`src/rtl/digital_screen_pkg.sv`:
```
// Shared scan-state type, blank segment pattern and slot-length helper
// for the multiplexed seven-segment display driver.
package digital_screen_pkg;

    typedef enum logic {ST_BLANK, ST_ON} scan_state_t;

    localparam logic [7:0] HEX_OFF = 8'hFF;

    function automatic int slot_len(input int blank_cycles, input int step_cycles,
                                    input int bright_w);
        return blank_cycles + (2 ** bright_w) * step_cycles;
    endfunction

endpackage

```
`src/rtl/digital_screen_pwm_seg7.sv`:
```
// Hex nibble to active-low seven-segment pattern, bit order gfedcba.
module digital_screen_pwm_seg7 (
    input  logic [3:0] nibble_i,
    output logic [6:0] seg_o
);

    always_comb begin
        seg_o = 7'h7F;
        case (nibble_i)
            4'h0: seg_o = 7'h40;
            4'h1: seg_o = 7'h79;
            4'h2: seg_o = 7'h24;
            4'h3: seg_o = 7'h30;
            4'h4: seg_o = 7'h19;
            4'h5: seg_o = 7'h12;
            4'h6: seg_o = 7'h02;
            4'h7: seg_o = 7'h78;
            4'h8: seg_o = 7'h00;
            4'h9: seg_o = 7'h10;
            4'hA: seg_o = 7'h08;
            4'hB: seg_o = 7'h03;
            4'hC: seg_o = 7'h46;
            4'hD: seg_o = 7'h21;
            4'hE: seg_o = 7'h06;
            4'hF: seg_o = 7'h0E;
        endcase
    end

endmodule

```
`src/rtl/digital_screen_pwm.sv`:
```
// Multiplexed seven-segment scan driver with dead-time blanking, PWM brightness,
// per-digit blink and frame-synchronous double-buffered display data.
module digital_screen_pwm
    import digital_screen_pkg::*;
#(
    parameter int NUM_DIGITS   = 8,
    parameter int BLANK_CYCLES = 64,
    parameter int STEP_CYCLES  = 256,
    parameter int BRIGHT_W     = 4,
    parameter int BLINK_FRAMES = 128
) (
    input  logic                       clk,
    input  logic                       clr_n,
    input  logic [NUM_DIGITS-1:0]      en,
    input  logic [NUM_DIGITS-1:0][3:0] display,
    input  logic [NUM_DIGITS-1:0]      dots,
    input  logic [NUM_DIGITS-1:0]      blink,
    input  logic [BRIGHT_W-1:0]        brightness,
    input  logic                       load,
    output logic [NUM_DIGITS-1:0]      AN,
    output logic [7:0]                 HEX,
    output logic                       frame_done
);

    localparam int SLOT_LEN  = slot_len(BLANK_CYCLES, STEP_CYCLES, BRIGHT_W);
    localparam int ON_CYCLES = SLOT_LEN - BLANK_CYCLES;
    localparam int CNT_MAX   = (ON_CYCLES > BLANK_CYCLES) ? ON_CYCLES : BLANK_CYCLES;
    localparam int CNT_W     = $clog2(CNT_MAX);
    localparam int SEL_W     = $clog2(NUM_DIGITS);
    localparam int FRAME_W   = (BLINK_FRAMES > 1) ? $clog2(BLINK_FRAMES) : 1;

    scan_state_t                 state_q, state_d;
    logic [CNT_W-1:0]            cnt_q, cnt_d;
    logic [SEL_W-1:0]            sel_q, sel_d;
    logic [BRIGHT_W-1:0]         duty_q, duty_d;
    logic [FRAME_W-1:0]          frameCnt_q, frameCnt_d;
    logic                        blinkPhase_q, blinkPhase_d;
    logic [NUM_DIGITS-1:0][3:0]  dispAct_q, dispAct_d, dispPend_q, dispPend_d;
    logic [NUM_DIGITS-1:0]       dotsAct_q, dotsAct_d, dotsPend_q, dotsPend_d;
    logic                        pendValid_q, pendValid_d;
    logic [NUM_DIGITS-1:0]       an_q, an_d;
    logic [7:0]                  hex_q, hex_d;
    logic                        frameDone_q, frameDone_d;

    logic        blankLast, onLast, frameEnd, lit;
    logic [31:0] onLimit;
    logic [6:0]  segCode;

    digital_screen_pwm_seg7 u_seg7 (
        .nibble_i (dispAct_q[sel_q]),
        .seg_o    (segCode)
    );

    assign blankLast = (state_q == ST_BLANK) && (cnt_q == CNT_W'(BLANK_CYCLES - 1));
    assign onLast    = (state_q == ST_ON) && (cnt_q == CNT_W'(ON_CYCLES - 1));
    assign frameEnd  = onLast && (sel_q == SEL_W'(NUM_DIGITS - 1));
    assign onLimit   = 32'(duty_q) * 32'(STEP_CYCLES);

    always_comb begin
        state_d      = state_q;
        cnt_d        = cnt_q + CNT_W'(1);
        sel_d        = sel_q;
        duty_d       = duty_q;
        frameCnt_d   = frameCnt_q;
        blinkPhase_d = blinkPhase_q;
        dispAct_d    = dispAct_q;
        dotsAct_d    = dotsAct_q;
        dispPend_d   = dispPend_q;
        dotsPend_d   = dotsPend_q;
        pendValid_d  = pendValid_q;

        if (state_q == ST_BLANK) begin
            if (blankLast) begin
                state_d = ST_ON;
                cnt_d   = '0;
                duty_d  = brightness;
            end
        end else begin
            if (onLast) begin
                state_d = ST_BLANK;
                cnt_d   = '0;
                sel_d   = (sel_q == SEL_W'(NUM_DIGITS - 1)) ? '0 : sel_q + SEL_W'(1);
            end
        end

        if (frameEnd) begin
            if (pendValid_q) begin
                dispAct_d   = dispPend_q;
                dotsAct_d   = dotsPend_q;
                pendValid_d = 1'b0;
            end
            if (frameCnt_q == FRAME_W'(BLINK_FRAMES - 1)) begin
                frameCnt_d   = '0;
                blinkPhase_d = ~blinkPhase_q;
            end else begin
                frameCnt_d = frameCnt_q + FRAME_W'(1);
            end
        end

        // A load on the boundary cycle lands after the commit above, so it waits a frame.
        if (load) begin
            dispPend_d  = display;
            dotsPend_d  = dots;
            pendValid_d = 1'b1;
        end

        lit = (state_q == ST_ON) && (32'(cnt_q) < onLimit) && en[sel_q]
              && !(blink[sel_q] && blinkPhase_q);
        an_d        = lit ? ~(NUM_DIGITS'(1) << sel_q) : '1;
        hex_d       = lit ? {~dotsAct_q[sel_q], segCode} : HEX_OFF;
        frameDone_d = frameEnd;
    end

    always_ff @(posedge clk or negedge clr_n) begin
        if (!clr_n) begin
            state_q      <= ST_BLANK;
            cnt_q        <= '0;
            sel_q        <= '0;
            duty_q       <= '0;
            frameCnt_q   <= '0;
            blinkPhase_q <= 1'b0;
            dispAct_q    <= '0;
            dotsAct_q    <= '0;
            dispPend_q   <= '0;
            dotsPend_q   <= '0;
            pendValid_q  <= 1'b0;
            an_q         <= '1;
            hex_q        <= HEX_OFF;
            frameDone_q  <= 1'b0;
        end else begin
            state_q      <= state_d;
            cnt_q        <= cnt_d;
            sel_q        <= sel_d;
            duty_q       <= duty_d;
            frameCnt_q   <= frameCnt_d;
            blinkPhase_q <= blinkPhase_d;
            dispAct_q    <= dispAct_d;
            dotsAct_q    <= dotsAct_d;
            dispPend_q   <= dispPend_d;
            dotsPend_q   <= dotsPend_d;
            pendValid_q  <= pendValid_d;
            an_q         <= an_d;
            hex_q        <= hex_d;
            frameDone_q  <= frameDone_d;
        end
    end

    assign AN         = an_q;
    assign HEX        = hex_q;
    assign frame_done = frameDone_q;

endmodule

```
`config.mk`:
```
export PLATFORM = ihp-sg13g2
export DESIGN_NAME = digital_screen_pwm
export DESIGN_NICKNAME = d
export VERILOG_FILES = /design/src/rtl/digital_screen_pkg.sv /design/src/rtl/digital_screen_pwm_seg7.sv /design/src/rtl/digital_screen_pwm.sv
export SDC_FILE = /design/constraint.sdc
export NUM_CORES = 1
export LEC_CHECK = 0
export CAP_MARGIN = 20
export CORE_MARGIN = 22
export CORE_UTILIZATION = 40
export CTS_CLUSTER_DIAMETER = 30
export CTS_CLUSTER_SIZE = 4
export DETAILED_ROUTE_END_ITERATION = 8
export DONT_BUFFER_PORTS = 1
export GPL_ROUTABILITY_DRIVEN = 0
export PLACE_DENSITY_LB_ADDON = 0.12
export SETUP_SLACK_MARGIN = 0.02
export SLEW_MARGIN = 20
export SYNTH_ARGS = -nofsm -noshare
export SYNTH_HDL_FRONTEND = slang
export SYNTH_HIERARCHICAL = 1
export SYNTH_SLANG_ARGS = --single-unit
export TNS_END_PERCENT = 50
```
`constraint.sdc`:
```
create_clock -name clk -period 1.7 [get_ports clk]
set_input_delay 0.34 -clock clk [delete_from_list [all_inputs] [get_ports clk]]
set_output_delay 0.34 -clock clk [all_outputs]
set_load 0.02 [all_outputs]
```
==> results.json <==
{
  "cts_setup_buffers": 0,
  "grt_pass1_wl_um": 25700,
  "grt_pass1_vias": 3604,
  "syn_avg_cell_area_um2": 23.9,
  "fillers": 1413,
  "swShare_pct": 13.8,
  "io-pin-count": 80,
  "dieHeight_um": 205,
  "pwr-share-clk_pct": 47.9,
  "grt_overflow": 0,
  "fin_crit_ns": 1.53,
  "drt_iter0_markers": 108,
  "grt_start_max_net_pins": 127,
  "yosys.area.top_type": "dfrbpq_1",
  "fin_setup_tns_ns": 0,
  "ir_drop_uv": 9540,
  "crit_required_ns": 1.94,
  "critical_path.most_common_cell": "buf_1",
  "synth-seq-cells": 126,
  "outcome": "complete, but fails checks",
  "routed_via_density": 6.60,
  "drv_fanout": 1,
  "leakage_nw": 958,
  "violations": "max-fanout violations",
  "area_growth_pct": 12.3,
  "clock.fmax_mhz": 653,
  "nets": 545,
  "arrival_ns": 1.77,
  "fin_crit_sh_pct": 90.1,
  "synth_area_leaders": "dfrbpq_1 59%, mux2_1 16%, mux4_1 3.7%, xnor2_1 2.2%, buf_16 2.2%",
  "slew_headroom_pct": 87.2,
  "crit_family": "buffers and inverters",
  "htreeDepth": 5,
  "p_comb_share_pct": 0.9,
  "cp_slowest_stage_delay_ns": 0.26,
  "clock_latency_ns": 0.37,
  "startpoint_type": "flip-flop",
  "max_cap_viol_count": 0,
  "rsz0062_at_grt": "false",
  "clk_pin_slew_worst_paths_ns": 0.02,
  "postCtsResizedCells": 0,
  "p_seq_share_pct": 51.2,
  "hold_viol_final": 0,
  "hpwl_um": 11800,
  "wl_per_cell_um": 34.4,
  "first_pass_iters": 4,
  "p_int_mw": 6.93,
  "critical_path_class": "reg -> reg",
  "power.switching_mw": 1.11,
  "antenna_found_initial": 0,
  "yosysUniqueCellTypes": 31,
  "num_tap_cells": 0,
  "drc": 0,
  "synth.top_cell.area_share_pct": 59.5,
  "vias": 3179,
  "clock_path_buffers": 3,
  "ys_seq_area_share_pct": 59.5,
  "die_w_um": 205,
  "diodes": 0,
  "path_buf_inv": 3,
  "post-route-util_pct": 45.6,
  "row_count": 42,
  "clockRootBuffer": "buf_8",
  "cts_buffers": 49,
  "cts_tree": "done",
  "final-setup-viol-count": 0,
  "holdCritPathClass": "in -> reg",
  "cts_hold_buf": 0,
  "slew_violations": 0,
  "final_layout_size_suffix_gt1_share_pct": 12.7,
  "synth_warnings": 4,
  "clock_sinks": 126,
  "worstMarginPinSlew_ns": 0.321,
  "track_usage_pct": 5.57,
  "postSynthNetCount": 497,
  "drt_wl_total_um": 16600,
  "crit_path_top_delay_cell": "mux4_1",
  "postRouteAntennaNets": 0,
  "setup.worst_path.end_class": "flip-flop",
  "synthCells": 434,
  "die_area_mm2": 0.0421,
  "start_util_pct": 40.6,
  "cp_max_fo": 8,
  "synth.cell_area_mm2": 0.0104,
  "core_mm2": 0.0255,
  "crit_chain": "buf_4 -> mux4_1 -> mux2_1 -> buf_1 -> buf_1 -> a22oi_1 -> o21ai_1 -> nor2_1",
  "power_density_mw_per_mm2": 690,
  "fin_worst_skew_ns": 0.00392,
  "port_buffers": 0
}
[synthesized netlist by cell type, drive strengths merged]
master  number
a21oi        5
nand3       11
a22oi        5
nand3b       1
nand2b       7
nor4         5
nor2        14
or2          2
a21o         1
nand2       24
nand4        9
mux2        94
o21ai       14
inv         28
and2         3
xnor2       16
xor2         7
mux4        10
or3          1
and4         1
buf         26
nor2b        8
dfrbpq     126
nor3        11
a221oi       3
or4          2
[kinds of logic after synthesis]
kind of cell           Yosys count  synth area share (%)
flip-flops                     126                  59.5
multiplexers                   104                  20.1
AND/OR/NAND/NOR                 99                  8.78
buffers and inverters           54                  5.68
AO/OA/AOI/OAI                   28                  2.73
XOR/XNOR                        23                  3.22
[power by group through the flow]
stage	clock, mW	combinational [mW]	sequential (mW)
final	3.85	0.0707	4.12
after floorplan	0	0.0767	4.14
after global routing	4.07	0.0776	4.13
after global placement	0	0.0700	4.15
after CTS	3.92	0.0706	4.12
after detailed placement	0	0.0710	4.15
[routing by layer]
metal   global-route usage (%)  part of all wire, %  wire length, um  vias up
Metal5                       0                    0                0        -
Metal4                       0                 0.22               36        0
Metal2                    12.9                   52             8640     1444
Metal3                    9.70                   48             7920       10
Metal1                       -                    -                -     1725
[flip-flops by register name, indices dropped and copies added, names as in the netlist, 3 cells and up]
signal,count
HEX,8
dotsPend_q,8
sel_q,3
frameCnt_q,7
dotsAct_q,8
AN,8
dispPend_q,32
duty_q,4
cnt_q,12
dispAct_q,32
[layout by cell type, fill, tap and decap left out]
cell type  Yosys  layout
buf_16         5      16
a22oi_1        5       5
nor3_2         3       3
buf_8          3      34
or3_1          1       1
nor3_1         8       8
buf_2          5       4
nor2_1        14      14
xnor2_1       16      16
a21oi_1        5       5
inv_1         28      30
nand2_1       24      24
nand3b_1       1       1
nand3_1       11      11
and2_1         3       3
or4_1          2       2
xor2_1         7       7
nor2b_2        3       3
nor2b_1        5       5
o21ai_1       14      14
nand4_1        9       9
or2_1          2       2
nand2b_1       7       7
nor4_1         5       5
a21o_1         1       1
buf_1         13      17
and4_1         1       1
buf_4          0       1
mux4_1        10      10
mux2_1        94      94
dfrbpq_1     126     126
a221oi_1       3       3
[worst reg2reg max path: stages, from the launching register on]
cell and delay, ns:
dfrbpq_1 0.23, buf_4 0.19, mux4_1 0.26, mux2_1 0.21, buf_1 0.15, buf_1 0.13
a22oi_1 0.09, o21ai_1 0.08, nor2_1 0.07
[stage by stage]
step | instance area, um^2 | hold slack, ns | setup slack, ns | power (mW) | instances
after CTS | 11700 | 0.0485 | 0.163 | 8.11 | 482
final | 11700 | 0.0699 | 0.168 | 8.04 | 482
after detailed placement | 10100 | 0.269 | 0.170 | 4.22 | 431
after global routing | 11700 | 0.0432 | 0.0601 | 8.28 | 482
after global placement | 10100 | 0.270 | 0.185 | 4.22 | 431
after floorplan | 10400 | 0.256 | 0.190 | 4.21 | 434
[worst paths after layout]
check                      slack (ns)              to  depth (start not counted)          start
max                              0.17          HEX[0]                          8       sel_q[0]
max in group asynchronous        1.53          HEX[4]                          0          clr_n
min                              0.07           AN[2]                          2          en[2]
max reg2reg                      0.17          HEX[0]                          8       sel_q[0]
min in group asynchronous        0.08  dispPend_q[20]                          0          clr_n
min reg2reg                      0.28   frameCnt_q[5]                          1  frameCnt_q[5]
[cell type report]
class,instances,area (um^2),share of cell area (%)
multi-input cells,254,3610,31.0
clock buffers,49,1500,12.9
inverters,28,152,1.31
clock inverters,2,10.9,0.0934
repair buffers,23,198,1.70
flip-flops and latches,126,6170,53.0
Power figures use the tool's default switching activity.
